<file path="config.mk">
export PLATFORM = ihp-sg13g2
export DESIGN_NAME = stack_frame_ctrl_flat
export DESIGN_NICKNAME = d
export VERILOG_FILES = /design/src/rtl/stack_frame_ctrl_if.sv /design/src/rtl/stack_frame_ctrl.sv /design/src/flat_wrapper.sv
export SDC_FILE = /design/constraint.sdc
export NUM_CORES = 1
export LEC_CHECK = 0
export BUFFER_PORTS_ARGS = -buffer_cell sg13g2_buf_2
export CAP_MARGIN = 20
export CORE_MARGIN = 20
export CORE_UTILIZATION = 50
export CTS_CLUSTER_DIAMETER = 150
export CTS_CLUSTER_SIZE = 5
export DETAILED_ROUTE_END_ITERATION = 8
export MAX_ROUTING_LAYER = Metal4
export PLACE_DENSITY = 0.78
export SYNTH_ARGS = -nofsm -noshare
export SYNTH_HDL_FRONTEND = slang
export SYNTH_SLANG_ARGS = --single-unit
</file>
<file path="constraint.sdc">
create_clock -name clk -period 1.5 [get_ports clk]
set_input_delay 0.15 -clock clk [delete_from_list [all_inputs] [get_ports clk]]
set_output_delay 0.15 -clock clk [all_outputs]
set_load 0.01 [all_outputs]
</file>
<file path="src/rtl/stack_frame_ctrl_if.sv">
// stack_frame_ctrl_if: bundle of the decoder request/response signals and the
// SuperStack op bus used by stack_frame_ctrl.
//   master : controller side (drives ready/done/err/frame_depth and stk_* ops)
//   slave  : environment side (decoder requests and SuperStack status)
// Also provides the SuperStack op codes shared with the stack.

`ifndef SS_OPS_DEFINED
`define SS_OPS_DEFINED
`define NONE                 3'd0
`define INDEX_RESET          3'd4
`define INDEX_RESET_AND_PUSH 3'd5
`endif

interface stack_frame_ctrl_if #(
    parameter int WIDTH  = 8,
    parameter int DEPTH  = 1,
    parameter int FRAMES = 4
);
    localparam int FW = $clog2(FRAMES + 1);

    // decoder side
    logic             call_valid;
    logic [DEPTH:0]   call_nargs;
    logic             ret_valid;
    logic             ret_has_result;
    logic             ready;
    logic             done;
    logic [2:0]       err;
    logic [FW-1:0]    frame_depth;

    // SuperStack side
    logic             stk_own;
    logic [2:0]       stk_op;
    logic [WIDTH-1:0] stk_data;
    logic [DEPTH:0]   stk_offset;
    logic [DEPTH:0]   stk_underflow_limit;
    logic [DEPTH:0]   stk_index;
    logic [WIDTH-1:0] stk_out;
    logic [1:0]       stk_error;

    modport master (
        input  call_valid, call_nargs, ret_valid, ret_has_result,
        input  stk_index, stk_out, stk_error,
        output ready, done, err, frame_depth,
        output stk_own, stk_op, stk_data, stk_offset, stk_underflow_limit
    );

    modport slave (
        output call_valid, call_nargs, ret_valid, ret_has_result,
        output stk_index, stk_out, stk_error,
        input  ready, done, err, frame_depth,
        input  stk_own, stk_op, stk_data, stk_offset, stk_underflow_limit
    );
endinterface

</file>
<file path="src/rtl/stack_frame_ctrl.sv">
// stack_frame_ctrl: call/return sequencer driving the SuperStack op bus.
// A call raises underflow_limit to the new frame base (protecting the caller's
// operands) and saves the old limit. A return collapses the frame to its base,
// optionally re-pushes the result, and restores the caller's limit.
// Ports:
//   clk, reset : clock, asynchronous active-high reset
//   bus        : stack_frame_ctrl_if.master (requests, status, stk_* op bus)
// All outputs are registered.

module stack_frame_ctrl #(
    parameter int WIDTH  = 8,
    parameter int DEPTH  = 1,
    parameter int FRAMES = 4
) (
    input  logic               clk,
    input  logic               reset,
    stack_frame_ctrl_if.master bus
);
    localparam int FW = $clog2(FRAMES + 1);
    localparam logic [1:0] ERR_NONE = 2'd0;

    typedef enum logic [1:0] {S_IDLE, S_RET_OP, S_RET_CHK, S_DONE} state_t;

    state_t           r_state, w_nstate;
    logic             r_ready, r_done, r_own;
    logic [2:0]       r_err, w_err;
    logic [FW-1:0]    r_depth, w_depth;
    logic [2:0]       r_op, w_op;
    logic [WIDTH-1:0] r_data, w_data;
    logic [DEPTH:0]   r_offset, w_offset;
    logic [DEPTH:0]   r_limit, w_limit;
    logic             w_own, w_save_we;
    logic [DEPTH:0]   w_avail, w_save_top;
    logic [DEPTH:0]   r_save [FRAMES];

    assign w_avail = bus.stk_index - r_limit;

    // caller's saved limit for the innermost frame (save[frame_depth-1])
    always_comb begin
        w_save_top = '0;
        for (int i = 0; i < FRAMES; i++)
            if (FW'(i + 1) == r_depth) w_save_top = r_save[i];
    end

    always_ff @(posedge clk or posedge reset) begin
        if (reset) r_state <= S_IDLE;
        else       r_state <= w_nstate;
    end

    always_comb begin
        w_nstate  = r_state;
        w_err     = r_err;
        w_depth   = r_depth;
        w_limit   = r_limit;
        w_own     = 1'b0;
        w_op      = `NONE;
        w_data    = '0;
        w_offset  = '0;
        w_save_we = 1'b0;
        case (r_state)
            S_IDLE: begin
                // return wins over a simultaneous call; the call stays pending
                if (bus.ret_valid) begin
                    w_nstate = S_DONE;
                    if (r_depth == '0)
                        w_err = 3'd2;
                    else if (bus.ret_has_result && w_avail == '0)
                        w_err = 3'd4;
                    else begin
                        // op bus values for RET_OP are set up here so they
                        // leave registers during that cycle
                        w_nstate = S_RET_OP;
                        w_own    = 1'b1;
                        w_offset = r_limit;
                        w_op     = bus.ret_has_result ? `INDEX_RESET_AND_PUSH
                                                      : `INDEX_RESET;
                        w_data   = bus.ret_has_result ? bus.stk_out : '0;
                    end
                end else if (bus.call_valid) begin
                    w_nstate = S_DONE;
                    if (r_depth == FW'(FRAMES))
                        w_err = 3'd1;
                    else if (bus.call_nargs > w_avail)
                        w_err = 3'd3;
                    else begin
                        w_err     = 3'd0;
                        w_save_we = 1'b1;
                        w_limit   = bus.stk_index - bus.call_nargs;
                        w_depth   = r_depth + FW'(1);
                    end
                end
            end
            S_RET_OP: begin
                w_nstate = S_RET_CHK;
                w_limit  = w_save_top;
                w_depth  = r_depth - FW'(1);
            end
            S_RET_CHK: begin
                // frame is already popped; only the status is reported
                w_nstate = S_DONE;
                w_err    = (bus.stk_error != ERR_NONE) ? 3'd5 : 3'd0;
            end
            S_DONE: w_nstate = S_IDLE;
            default: w_nstate = S_IDLE;
        endcase
    end

    always_ff @(posedge clk or posedge reset) begin
        if (reset) begin
            r_ready  <= 1'b1;
            r_done   <= 1'b0;
            r_err    <= '0;
            r_depth  <= '0;
            r_own    <= 1'b0;
            r_op     <= `NONE;
            r_data   <= '0;
            r_offset <= '0;
            r_limit  <= '0;
            for (int i = 0; i < FRAMES; i++) r_save[i] <= '0;
        end else begin
            r_ready  <= (w_nstate == S_IDLE);
            r_done   <= (w_nstate == S_DONE);
            r_err    <= w_err;
            r_depth  <= w_depth;
            r_own    <= w_own;
            r_op     <= w_op;
            r_data   <= w_data;
            r_offset <= w_offset;
            r_limit  <= w_limit;
            for (int i = 0; i < FRAMES; i++)
                if (w_save_we && FW'(i) == r_depth) r_save[i] <= r_limit;
        end
    end

    assign bus.ready               = r_ready;
    assign bus.done                = r_done;
    assign bus.err                 = r_err;
    assign bus.frame_depth         = r_depth;
    assign bus.stk_own             = r_own;
    assign bus.stk_op              = r_op;
    assign bus.stk_data            = r_data;
    assign bus.stk_offset          = r_offset;
    assign bus.stk_underflow_limit = r_limit;
endmodule

</file>
<file path="src/flat_wrapper.sv">
// flat-port wrapper written by rule: the top's interface ports become plain ports
module stack_frame_ctrl_flat 
#(
    parameter int WIDTH  = 8,
    parameter int DEPTH  = 1,
    parameter int FRAMES = 4
)
  (clk, reset, bus_call_valid, bus_call_nargs, bus_ret_valid, bus_ret_has_result, bus_stk_index, bus_stk_out, bus_stk_error, bus_ready, bus_done, bus_err, bus_frame_depth, bus_stk_own, bus_stk_op, bus_stk_data, bus_stk_offset, bus_stk_underflow_limit);
  stack_frame_ctrl_if #(.WIDTH(WIDTH), .DEPTH(DEPTH), .FRAMES(FRAMES)) bus_i ();
  input  logic clk;
  input  logic reset;
  input wire logic [$bits(bus_i.call_valid)-1:0] bus_call_valid;
  input wire logic [$bits(bus_i.call_nargs)-1:0] bus_call_nargs;
  input wire logic [$bits(bus_i.ret_valid)-1:0] bus_ret_valid;
  input wire logic [$bits(bus_i.ret_has_result)-1:0] bus_ret_has_result;
  input wire logic [$bits(bus_i.stk_index)-1:0] bus_stk_index;
  input wire logic [$bits(bus_i.stk_out)-1:0] bus_stk_out;
  input wire logic [$bits(bus_i.stk_error)-1:0] bus_stk_error;
  output wire logic [$bits(bus_i.ready)-1:0] bus_ready;
  output wire logic [$bits(bus_i.done)-1:0] bus_done;
  output wire logic [$bits(bus_i.err)-1:0] bus_err;
  output wire logic [$bits(bus_i.frame_depth)-1:0] bus_frame_depth;
  output wire logic [$bits(bus_i.stk_own)-1:0] bus_stk_own;
  output wire logic [$bits(bus_i.stk_op)-1:0] bus_stk_op;
  output wire logic [$bits(bus_i.stk_data)-1:0] bus_stk_data;
  output wire logic [$bits(bus_i.stk_offset)-1:0] bus_stk_offset;
  output wire logic [$bits(bus_i.stk_underflow_limit)-1:0] bus_stk_underflow_limit;
  assign bus_i.call_valid = bus_call_valid;
  assign bus_i.call_nargs = bus_call_nargs;
  assign bus_i.ret_valid = bus_ret_valid;
  assign bus_i.ret_has_result = bus_ret_has_result;
  assign bus_i.stk_index = bus_stk_index;
  assign bus_i.stk_out = bus_stk_out;
  assign bus_i.stk_error = bus_stk_error;
  assign bus_ready = bus_i.ready;
  assign bus_done = bus_i.done;
  assign bus_err = bus_i.err;
  assign bus_frame_depth = bus_i.frame_depth;
  assign bus_stk_own = bus_i.stk_own;
  assign bus_stk_op = bus_i.stk_op;
  assign bus_stk_data = bus_i.stk_data;
  assign bus_stk_offset = bus_i.stk_offset;
  assign bus_stk_underflow_limit = bus_i.stk_underflow_limit;
  stack_frame_ctrl #(.WIDTH(WIDTH), .DEPTH(DEPTH), .FRAMES(FRAMES)) u_core (.clk(clk), .reset(reset), .bus(bus_i));
endmodule
</file>
Word-level counts from Yosys, hierarchy flattened
Cells that the tools add are included.
{ "word_totals": {"reg_bits": 34, "input_bits": 19, "out_inout_bits": 24, "word_cells": 98} }
{ "op_classes": {"addsub": 4, "magnitude_cmp": 1, "n_eq_ne": 15, "mux": 50, "reduce_logical": 14} }
{ "ops": {"columns": ["operator", "n"], "rows": [
  ["$mux W3", 14],
  ["$mux W8", 5],
  ["$mux W2", 17],
  ["$pmux W3 S2", 2],
  ["$mux W1", 10],
  ["$ne A2 B2 Y1 const B", 4],
  ["$pmux W2 S4", 1],
  ["$eq A2 B2 Y1 const B", 3],
  ["$eq A2 B3 Y1 const A", 2],
  ["$logic_not A2 Y1", 3],
  ["$reduce_bool A2 Y1", 3],
  ["$logic_and A1 B1 Y1", 5],
  ["$reduce_and A5 Y1", 1],
  ["$ne A4 B2 Y1 const B", 1],
  ["$pmux W2 S2", 1],
  ["$sub A2 B2 Y2", 2],
  ["$add A3 B1 Y3 const B", 1],
  ["$eq A1 B3 Y1 const A", 1],
  ["$eq A3 B3 Y1 const A", 1],
  ["$eq A3 B3 Y1 const B", 1],
  ["$logic_not A3 Y1", 1],
  ["$ne A3 B3 Y1 const B", 1],
  ["$reduce_and A3 Y1", 1],
  ["$sub A3 B1 Y3 const B", 1],
  ["2 further kinds", 2]
]} }

Logic depth before layout (Yosys ltp)
Gate-level depths: netlist of run 1.
{ "logic_depth": {"depth_word": 8, "depth_mapped": 7, "depth_no_buf": 5} }

Worst setup path before layout of run 1
OpenSTA, ideal clock, no wires.
{ "synth_path": {"path_type": "flip-flop to flip-flop", "startpoint": "register u_core.r_limit[0] (netlist: u_core.bus.stk_underflow_limit[0])", "endpoint": "register u_core.r_depth[2] (netlist: u_core.bus.frame_depth[2])", "arrival_ns": 1.064, "t_required_ns": 1.373, "slack_ns": 0.309, "stages_incl_launch_ff": 8, "path_buffers": 2, "synth_period_minus_slack_ns": 1.191, "path_cell_list": "dfrbpq_1 -> buf_16 -> nand2_2 -> a21o_1 -> a221oi_1 -> buf_4 -> o21ai_1 -> xor2_1"} }
{ "synth_via": {"elab_chain_cells": 4} }
{ "synth_rtl": {"columns": ["item", "line", "rtl"], "rows": [
  ["from (decl)", "stack_frame_ctrl.sv:31", "logic [DEPTH:0] r_limit, w_limit;"],
  ["from (signal assigned)", "stack_frame_ctrl.sv:129", "r_limit <= w_limit;"],
  ["$sub A2 B2 Y2", "stack_frame_ctrl.sv:36", "assign w_avail = bus.stk_index - r_limit;"],
  ["$gt A2 B2 Y1", "stack_frame_ctrl.sv:83", "else if (bus.call_nargs > w_avail)"],
  ["$ne A2 B2 Y1 (no line)", null, null],
  ["$reduce_and A5 Y1 (no line)", null, null],
  ["to (signal assigned)", "stack_frame_ctrl.sv:124", "r_depth <= w_depth;"],
  ["to (decl)", "stack_frame_ctrl.sv:27", "logic [FW-1:0] r_depth, w_depth;"]
]} }
No other way between the ends.
A chain may end at the register's enable or synchronous reset.

Worst setup path after layout of run 1
{ "layout_path": {"startpoint": "register u_core.r_limit[0] (netlist: u_core.bus.stk_underflow_limit[0])", "endpoint": "register u_core.r_data[6] (netlist: u_core.bus.stk_data[6])"} }
{ "layout_via": {"elab_chain_cells": 7} }
{ "layout_rtl": {"columns": ["item", "line", "rtl"], "rows": [
  ["$sub A2 B2 Y2", "stack_frame_ctrl.sv:36", null],
  ["$logic_not A2 Y1", "stack_frame_ctrl.sv:67", "else if (bus.ret_has_result && w_avail == '0)"],
  ["$logic_and A1 B1 Y1", "stack_frame_ctrl.sv:67", null],
  ["$mux W8", "stack_frame_ctrl.sv:67", null],
  ["$mux W8", "stack_frame_ctrl.sv:65", "if (r_depth == '0)"],
  ["$mux W8", "stack_frame_ctrl.sv:63", "if (bus.ret_valid) begin"],
  ["$mux W8", "stack_frame_ctrl.sv:60", "case (r_state)"],
  ["named net u_core.w_data[6]", "stack_frame_ctrl.sv:29", "logic [WIDTH-1:0] r_data, w_data;"],
  ["to (signal assigned)", "stack_frame_ctrl.sv:127", "r_data <= w_data;"],
  ["to (decl)", "stack_frame_ctrl.sv:29", null]
]} }
The timed path passes the listed nets, and every way through them passes these cells.

==> results.py, run 1 <==
metrics = {
    "die": {
        "die_h_um": 115.4,
        "tapCellCount": 0,
        "die_x_um": 115.4,
        "core_um2": 5378,
        "rows": 19,
        "initial_utilization": 0.5290,
        "die_area_um2": 13320,
        "pin_count": 43,
    },
    "timing": {
        "finalCritPeriodShare": 0.8846,
        "layout_setup_ws_ns": 0.1731,
        "relSlewSlack": 0.9042,
        "tns_ns": 0,
        "worstMarginPinSlew_ns": 0.2401,
        "rsz0062_at_grt": "no",
        "hold_viol": 0,
        "finalSetupViolCount": 0,
        "slew_violations": 0,
        "fin_crit_ns": 1.327,
        "max_freq_ghz": 0.7536,
        "fin_worst_skew_ns": 0.003007,
        "drv_fanout": 0,
    },
    "critical_path": {
        "cp-end-kind": "flop",
        "required_ns": 1.60,
        "path_max_fanout": 8,
        "critPathLaunchType": "flop",
        "crit_arrival_ns": 1.42,
        "path_class": "reg2reg",
    },
    "logic_synthesis": {
        "netlist_area_um2": 2845,
        "synthesis.nets": 173,
        "synth_top_area_cell": "dfrbpq_1",
        "synthTopCellsByArea": "dfrbpq_1, mux2_1, and2_1",
        "synth_seq_cells": 32,
        "synth_top_area_frac": 0.5510,
        "synth_area_per_cell_um2": 18.47,
        "ys_types": 33,
        "postSynthCellCount": 154,
        "ys_warn_count": 1,
        "ys_seq_area_frac": 0.5510,
        "ys.flop_type": "dfrbpq_1",
    },
    "final_layout": {
        "fillers": 283,
        "area_growth_pct": 18.62,
        "final_common_cell": "buf_2",
        "fin_nets": 235,
        "layout_common_cells": "buf_2, dfrbpq_1, buf_1",
        "drive_gt1_frac": 0.2850,
        "n_antenna_cell": 0,
        "final_cell_area_um2": 3375,
    },
    "clock_network": {
        "post_cts_resized": 0,
        "clock_sinks": 32,
        "cts_hold_buffers": 0,
        "cts_buffers": 9,
        "clk_path_buf_depth": 2,
        "clock_latency_ns": 0.21,
        "clk_pin_slew_ns": 0.04,
        "clock-root-buffer": "buf_4",
        "htreeDepth": 3,
        "tritoncts": "done",
    },
    "place": {
        "hpwl_mm": 4.430,
        "place_ws_ns": 0.1066,
        "place.gp.congestion": 0.7187,
        "place_area_um2": 3228,
        "io_buffers": 41,
    },
    "power": {
        "pwr_density_cell_nw_per_um2": 845.1,
        "ir_drop_uv": 6320,
        "p_total_mw": 2.852,
        "leakage_nw": 142.4,
    },
    "flow_run": {
        "drv_cap": 0,
    },
    "global_routing": {
        "grt_pass1_wl_mm": 8.654,
        "grtUsageTotal": 0.08303,
        "grt_remaining_overflow": 0,
        "antenna_found_initial": 0,
        "grt_pass1_vias": 1315,
        "grt_start_max_net_pins": 9,
    },
    "routing": {
        "wl_mm": 5.458,
        "dr.first_iter.drc_count": 68,
        "ant_nets": 0,
        "dr.pass1.iters": 4,
        "viasPerCell": 6.023,
        "remaining_drc_errors": 0,
        "vias": 1289,
        "wl_per_cell_um": 25.50,
    },
    "outcome": {
        "run_status": "finished clean",
    },
    "hold_path": {
        "hp-class": "in2reg",
    },
}
==> routing by layer <==
metal	vias to the layer above	wire (um)	track usage
Metal4	0	124	0
Metal1	666	-	-
Metal5	-	0	-
Metal2	596	2833	0.1482
Metal3	27	2499	0.09633
==> cells by family (layout without fill, tap and decap cells) <==
family / after synthesis / after routing / share of synthesized area
simple gates: 61 / 61 / 0.2003
flops: 32 / 32 / 0.5510
compound gates: 25 / 25 / 0.09181
buf+inv: 19 / 79 / 0.05868
mux: 10 / 10 / 0.06505
xor+xnor: 6 / 6 / 0.03061
other cells: 1 / 1 / 0.002551
==> metrics by stage <==
step | hold slack [ns] | std cells | utilization
6_report | 0.08420 | 214 | 0.6275
5_1_grt | 0.06211 | 214 | 0.6275
4_1_cts | 0.07127 | 212 | 0.6245
3_5_place_dp | 0.2913 | 203 | 0.6002
3_3_place_gp | 0.2817 | 203 | 0.6002
2_1_floorplan | 0.2365 | 154 | -
==> cell type report <==
cell class                      count  area [um2]  share of cell area
Tie cell                            1       7.258            0.002151
Timing Repair Buffer               59       506.2              0.1500
Clock buffer                        9       130.6             0.03871
Inverter                           11       59.88             0.01774
Sequential cell                    32        1568              0.4645
Multi-Input combinational cell    102        1103              0.3269
==> critical path: stages, from the launching register on <==
cell and delay (ns):
dfrbpq_1 0.27, buf_2 0.15, xor2_1 0.11, nor3_1 0.07
nor4_2 0.19, and2_1 0.15, buf_1 0.15, and2_1 0.12
==> where the power goes <==
| part | internal (mW) | total [mW] | switching (mW) |
|---|---|---|---|
| logic | 0.375 | 0.851 | 0.476 |
| registers | 1.49 | 1.60 | 0.108 |
| clock network | 0.219 | 0.402 | 0.183 |
==> sequential cells by signal, summed over array words and instances (netlist names) <==
register and flops:
u_core.bus.stk_data 8, u_core.r_save 8, u_core.bus.err 3, u_core.bus.frame_depth 3, u_core.bus.stk_offset 2, u_core.bus.stk_underflow_limit 2, u_core.r_state 2, u_core.bus.done 1
u_core.bus.ready 1, u_core.bus.stk_op 1, u_core.bus.stk_own 1
==> path summary, 6_finish.rpt <==
check,end,slack [ns],from,cells after the start
hold / removal,u_core.bus.stk_data[0],0.08,bus_stk_out[0],2
hold reg to reg,u_core.bus.err[0],0.29,u_core.bus.err[0],2
setup / recovery,u_core.bus.stk_data[6],0.17,u_core.bus.stk_underflow_limit[0],7
min in group asynchronous,u_core.r_save[6],0.28,reset,2
setup reg to reg,u_core.bus.stk_data[6],0.17,u_core.bus.stk_underflow_limit[0],7
max in group asynchronous,u_core.bus.stk_underflow_limit[0],0.92,reset,3
==> cells in the mapped netlist, types with 3 or more instances <==
cell type  instances
dfrbpq_1          32
and2_1            14
inv_1             11
o21ai_1           11
nor2_1             9
mux2_1             8
nor3_1             8
a21oi_1            6
nand2_1            6
a221oi_1           5
buf_1              4
nand2b_1           4
nand3_1            4
nor2b_1            4
xnor2_1            3
xor2_1             3
==> what timing repair did <==
| item | CTS | global route |
|---|---|---|
| setup buffers | 0 | 2 |
| hold endpoints to repair | 0 | 0 |
| setup endpoints to repair | 0 | 2 |
(Power assumes the default switching activity.)
==> run 2: changes to the inputs <==
--- a/config.mk
+++ b/config.mk
@@ -14,6 +14,7 @@
 export DETAILED_ROUTE_END_ITERATION = 8
 export MAX_ROUTING_LAYER = Metal4
 export PLACE_DENSITY = 0.78
+export RECOVER_POWER = 50
 export SYNTH_ARGS = -nofsm -noshare
 export SYNTH_HDL_FRONTEND = slang
 export SYNTH_SLANG_ARGS = --single-unit
==> run 2 against run 1 <==
Effect of this change: largest power group unchanged; die area unchanged; sequential share of layout area increased by 0.28 points; sequential cell count unchanged; routed wire length decreased by 0.18%; sequential power about the same; final area decreased by 0.59%; setup slack got worse by 0.0077 ns; critical endpoint unchanged; register-to-register slack about the same; worst hold slack improved by 0.00059 ns; cell count unchanged; total power decreased by 0.26%.
==> results.py, run 2 (synthesis gave the netlist of run 1 again) <==
metrics = {
    "timing": {
        "drv_fanout": 0,
        "fin_crit_ns": 1.335,
        "relSlewSlack": 0.9048,
        "worstMarginPinSlew_ns": 0.2386,
        "hold_ws_ns": 0.08479,
        "slew_violations": 0,
        "hold_viol": 0,
        "fin_worst_skew_ns": 0.002913,
        "tns_ns": 0,
        "finalCritPeriodShare": 0.8897,
        "rsz0062_at_grt": "no",
        "max_freq_ghz": 0.7493,
        "finalSetupViolCount": 0,
    },
    "power": {
        "p_int_mw": 2.077,
        "pwr_density_cell_nw_per_um2": 848.0,
        "ir_drop_uv": 6328,
        "p_sw_mw": 0.7676,
        "p_seq_frac": 0.562,
        "power_frac_clock": 0.142,
        "swShare": 0.2698,
        "leakage_nw": 141.4,
        "combPwrFrac": 0.297,
    },
    "routing": {
        "wl_per_cell_um": 25.46,
        "vias": 1276,
        "viasPerCell": 5.963,
        "wl_mm": 5.448,
        "dr.first_iter.drc_count": 61,
        "dr.pass1.iters": 4,
        "ant_nets": 0,
        "remaining_drc_errors": 0,
    },
    "critical_path": {
        "cp-end-kind": "flop",
        "path_class": "reg2reg",
        "crit_slowest_cell": "dfrbpq_1",
        "crit_arrival_ns": 1.43,
        "required_ns": 1.59,
        "cpMostUsedCell": "and2_1",
        "cpPeakStageDelay_ns": 0.27,
        "cp.buffers_inverters": 2,
        "path_delay_family": "simple AND/OR/NAND/NOR gates",
        "critPathLaunchType": "flop",
        "path_max_fanout": 8,
        "crit_chain": "buf_2, xor2_1, nor3_1, nor4_2, and2_1, buf_1, and2_1",
    },
    "die": {
        "die_x_um": 115.4,
        "rows": 19,
        "initial_utilization": 0.5290,
        "die_h_um": 115.4,
        "core_um2": 5378,
        "pin_count": 43,
        "tapCellCount": 0,
        "die_area_um2": 13320,
    },
    "global_routing": {
        "grt_pass1_vias": 1315,
        "grtUsageTotal": 0.08303,
        "grt_remaining_overflow": 0,
        "antenna_found_initial": 0,
        "grt_pass1_wl_mm": 8.654,
        "grt_start_max_net_pins": 9,
    },
    "final_layout": {
        "n_antenna_cell": 0,
        "drive_gt1_frac": 0.2336,
        "layout_common_cells": "buf_2, dfrbpq_1, buf_1",
        "fin_util": 0.6238,
        "fin_nets": 235,
        "area_growth_pct": 17.92,
    },
    "place": {
        "hpwl_mm": 4.430,
        "place.gp.congestion": 0.7187,
        "io_buffers": 41,
    },
    "hold_path": {
        "hp-class": "in2reg",
    },
    "clock_network": {
        "clk_path_buf_depth": 2,
        "tritoncts": "done",
        "clk_pin_slew_ns": 0.04,
        "cts_buffers": 9,
        "clock_latency_ns": 0.21,
        "clock_sinks": 32,
        "clock-root-buffer": "buf_4",
        "htreeDepth": 3,
    },
    "outcome": {
        "run_status": "finished clean",
    },
    "flow_run": {
        "drv_cap": 0,
    },
}
[run 2: cell count changes in the layout (fill, tap and decap cells not counted)]
| cell | before | now |
|---|---|---|
| buf_2 | 43 | 32 |
| buf_1 | 16 | 27 |
[run 2: worst paths after layout]
| kind | start | to | slack, ns | cells after the start |
|---|---|---|---|---|
| max in group asynchronous | reset | u_core.bus.stk_underflow_limit[0] | 0.92 | 3 |
| max | u_core.bus.stk_underflow_limit[0] | u_core.bus.stk_data[6] | 0.17 | 7 |
| min reg2reg | u_core.bus.err[0] | u_core.bus.err[0] | 0.29 | 2 |
| max reg2reg | u_core.bus.stk_underflow_limit[0] | u_core.bus.stk_data[6] | 0.17 | 7 |
| min | bus_stk_out[0] | u_core.bus.stk_data[0] | 0.08 | 2 |
| min in group asynchronous | reset | u_core.r_save[6] | 0.29 | 2 |
[run 2: routing by layer]
layer | GRT usage | part of all wire | wire length (um)
Metal4 | 0 | 0.020 | 111
Metal5 | - | 0 | 0
Metal2 | 0.1482 | 0.53 | 2862
Metal3 | 0.09633 | 0.45 | 2474
[run 2: cell type report]
class | count | area, um2
clock buffers | 9 | 130.6
tie cells | 1 | 7.258
multi-input cells | 102 | 1103
repair buffers | 59 | 486.3
fillers | 293 | 2023
flip-flops and latches | 32 | 1568
inverters | 11 | 59.88
[run 2: stage by stage]
| stage | setup slack, ns | instance area, um2 | cells | total power [mW] |
|---|---|---|---|---|
| floorplan | 0.3088 | 2845 | 154 | 2.179 |
| CTS | 0.1036 | 3358 | 212 | 2.857 |
| detailed placement | 0.1066 | 3228 | 203 | 2.450 |
| global route | 0.03742 | 3355 | 214 | 2.998 |
| global placement | 0.1907 | 3228 | 203 | 2.413 |
| finish | 0.1655 | 3355 | 214 | 2.845 |
[run 2: power by group through the flow]
stage	registers, mW	logic (mW)	clock network [mW]
after detailed placement	1.61	0.841	0
after global routing	1.62	0.934	0.446
after global placement	1.60	0.813	0
after floorplan	1.62	0.560	0
after CTS	1.60	0.843	0.416
final	1.60	0.843	0.403
[run 2: what timing repair did]
item                       4_1_cts  5_1_grt
setup endpoints to repair        0        2
hold buffers                     0        0
gates resized for setup          0        0
setup buffers                    0        2
==> run 3: changes to the inputs <==
--- a/config.mk
+++ b/config.mk
@@ -13,7 +13,7 @@
 export CTS_CLUSTER_SIZE = 5
 export DETAILED_ROUTE_END_ITERATION = 8
 export MAX_ROUTING_LAYER = Metal4
-export PLACE_DENSITY = 0.78
+export PLACE_DENSITY = 0.77
 export RECOVER_POWER = 50
 export SYNTH_ARGS = -nofsm -noshare
 export SYNTH_HDL_FRONTEND = slang
==> run 3 against run 2 <==
Effect of this change: clock power rose by 2%; sequential cell count did not move; via count rose by 0.94%; die area did not move; clock skew rose by 0.0025 ns; sequential power barely moved; combinational power fell by 2%; maximum frequency fell by 2.3%.
==> results.py, run 3 (synthesis gave the netlist of run 1 again) <==
metrics = {
    "routing": {
        "ant_nets": 0,
        "viasPerCell": 6.104,
        "dr.first_iter.drc_count": 113,
        "vias": 1288,
        "wl_mm": 5.362,
        "remaining_drc_errors": 0,
        "wl_per_cell_um": 25.41,
        "dr.pass1.iters": 4,
    },
    "critical_path": {
        "r2r-end": "u_core.bus.err[1]",
        "startpoint": "u_core.bus.stk_underflow_limit[0]",
        "cpMostUsedCell": "o21ai_1",
        "r2r-start": "u_core.bus.stk_underflow_limit[0]",
        "cpPeakStageDelay_ns": 0.33,
        "path_max_fanout": 6,
        "r2r_slack_ns": 0.13,
        "required_ns": 1.59,
        "path_class": "reg2reg",
        "critPathLaunchType": "flop",
        "crit_slowest_cell": "a221oi_1",
        "crit_chain": "o21ai_1, a21o_1, a221oi_1, buf_1, a21oi_1, o21ai_1",
        "critPathCapture": "u_core.bus.err[1]",
        "cp-end-kind": "flop",
        "crit_arrival_ns": 1.45,
        "r2r_cells": 6,
    },
    "clock_network": {
        "htreeDepth": 3,
        "clock_latency_ns": 0.22,
        "clk_pin_slew_ns": 0.04,
        "tritoncts": "done",
        "cts_hold_buffers": 0,
        "clock-root-buffer": "buf_4",
        "clock_sinks": 32,
        "postCtsSetupRepairBufs": 0,
        "clk_path_buf_depth": 2,
        "post_cts_resized": 0,
        "cts_buffers": 9,
    },
    "die": {
        "pin_count": 43,
        "core_um2": 5378,
        "die_area_um2": 13320,
        "rows": 19,
        "tapCellCount": 0,
        "initial_utilization": 0.5290,
        "die_h_um": 115.4,
        "die_x_um": 115.4,
    },
    "timing": {
        "layout_setup_ws_ns": 0.1346,
        "slew_violations": 0,
        "fin_crit_ns": 1.365,
        "relSlewSlack": 0.8614,
        "finalCritPeriodShare": 0.9102,
        "rsz0062_at_grt": "no",
        "fin_worst_skew_ns": 0.005417,
        "hold_viol": 0,
        "tns_ns": 0,
        "drv_fanout": 0,
        "finalSetupViolCount": 0,
        "max_freq_ghz": 0.7324,
        "worstMarginPinSlew_ns": 0.3476,
    },
    "global_routing": {
        "grt_start_max_net_pins": 9,
        "antenna_found_initial": 0,
        "grt_remaining_overflow": 0,
        "grt_pass1_wl_mm": 8.575,
        "grt_pass1_vias": 1300,
        "grtUsageTotal": 0.08198,
    },
    "final_layout": {
        "layout_common_cells": "dfrbpq_1, buf_2, buf_1",
        "final_common_cell": "dfrbpq_1",
        "drive_gt1_frac": 0.2275,
        "area_growth_pct": 17.03,
        "fin_nets": 232,
        "n_antenna_cell": 0,
        "fillers": 286,
        "final_cell_area_um2": 3329,
    },
    "place": {
        "place_ws_ns": 0.1707,
        "place.gp.congestion": 0.6949,
        "hpwl_mm": 4.283,
        "place_area_um2": 3219,
        "io_buffers": 41,
    },
    "power": {
        "leakage_nw": 143.7,
        "p_total_mw": 2.827,
        "pwr_density_cell_nw_per_um2": 849.0,
        "ir_drop_uv": 7963,
    },
    "hold_path": {
        "hp-class": "in2reg",
    },
    "flow_run": {
        "drv_cap": 0,
    },
    "outcome": {
        "run_status": "finished clean",
    },
}
## run 3: cell count changes in the layout (fill, tap and decap cells not counted)
cell | before | now
buf_2 | 32 | 30
buf_1 | 27 | 26
## run 3: critical path: cells and delay by family, from the launching register on
family	cells	cell delay [ns]
AO/OA/AOI/OAI	5	0.75
buffers and inverters	1	0.23
flip-flops	1	0.25
## run 3: layer usage
metal	track usage	routed length (um)
Metal2	0.1518	2799
Metal3	0.09108	2410
Metal4	0	152
Metal5	-	0
## run 3: worst min path at each step
stage	start	to	slack (ns)	depth (start not counted)
6_report	bus_stk_out[7]	u_core.bus.stk_data[7]	0.08	2
3_5_place_dp	u_core.bus.err[0]	u_core.bus.err[0]	0.29	2
4_1_cts	bus_stk_out[4]	u_core.bus.stk_data[4]	0.07	2
3_3_place_gp	u_core.bus.err[0]	u_core.bus.err[0]	0.28	2
2_1_floorplan	bus_stk_out[0]	u_core.bus.stk_data[0]	0.24	1
5_1_grt	bus_stk_out[7]	u_core.bus.stk_data[7]	0.07	2
## run 3: final cells by class
cell class                      instances  area (um2)  share of cell area
Sequential cell                        32        1568              0.4708
Multi-Input combinational cell        102        1103              0.3313
Timing Repair Buffer                   56       460.9              0.1384
Clock buffer                            9       130.6             0.03924
Inverter                               11       59.88             0.01798
Tie cell                                1       7.258            0.002180
## run 3: metrics by stage
stage                     std cells  hold WS, ns    util
after floorplan                 154       0.2365       -
after global placement          202       0.2807  0.5985
after detailed placement        202       0.2945  0.5985
after CTS                       211      0.07492  0.6228
after global routing            211      0.06599  0.6191
final                           211      0.08379  0.6191
## run 3: report_power, final
part	switching (mW)	total [mW]	internal [mW]
sequential	0.0992	1.59	1.49
combinational	0.474	0.825	0.352
clock	0.193	0.412	0.219
total	0.766	2.83	2.06
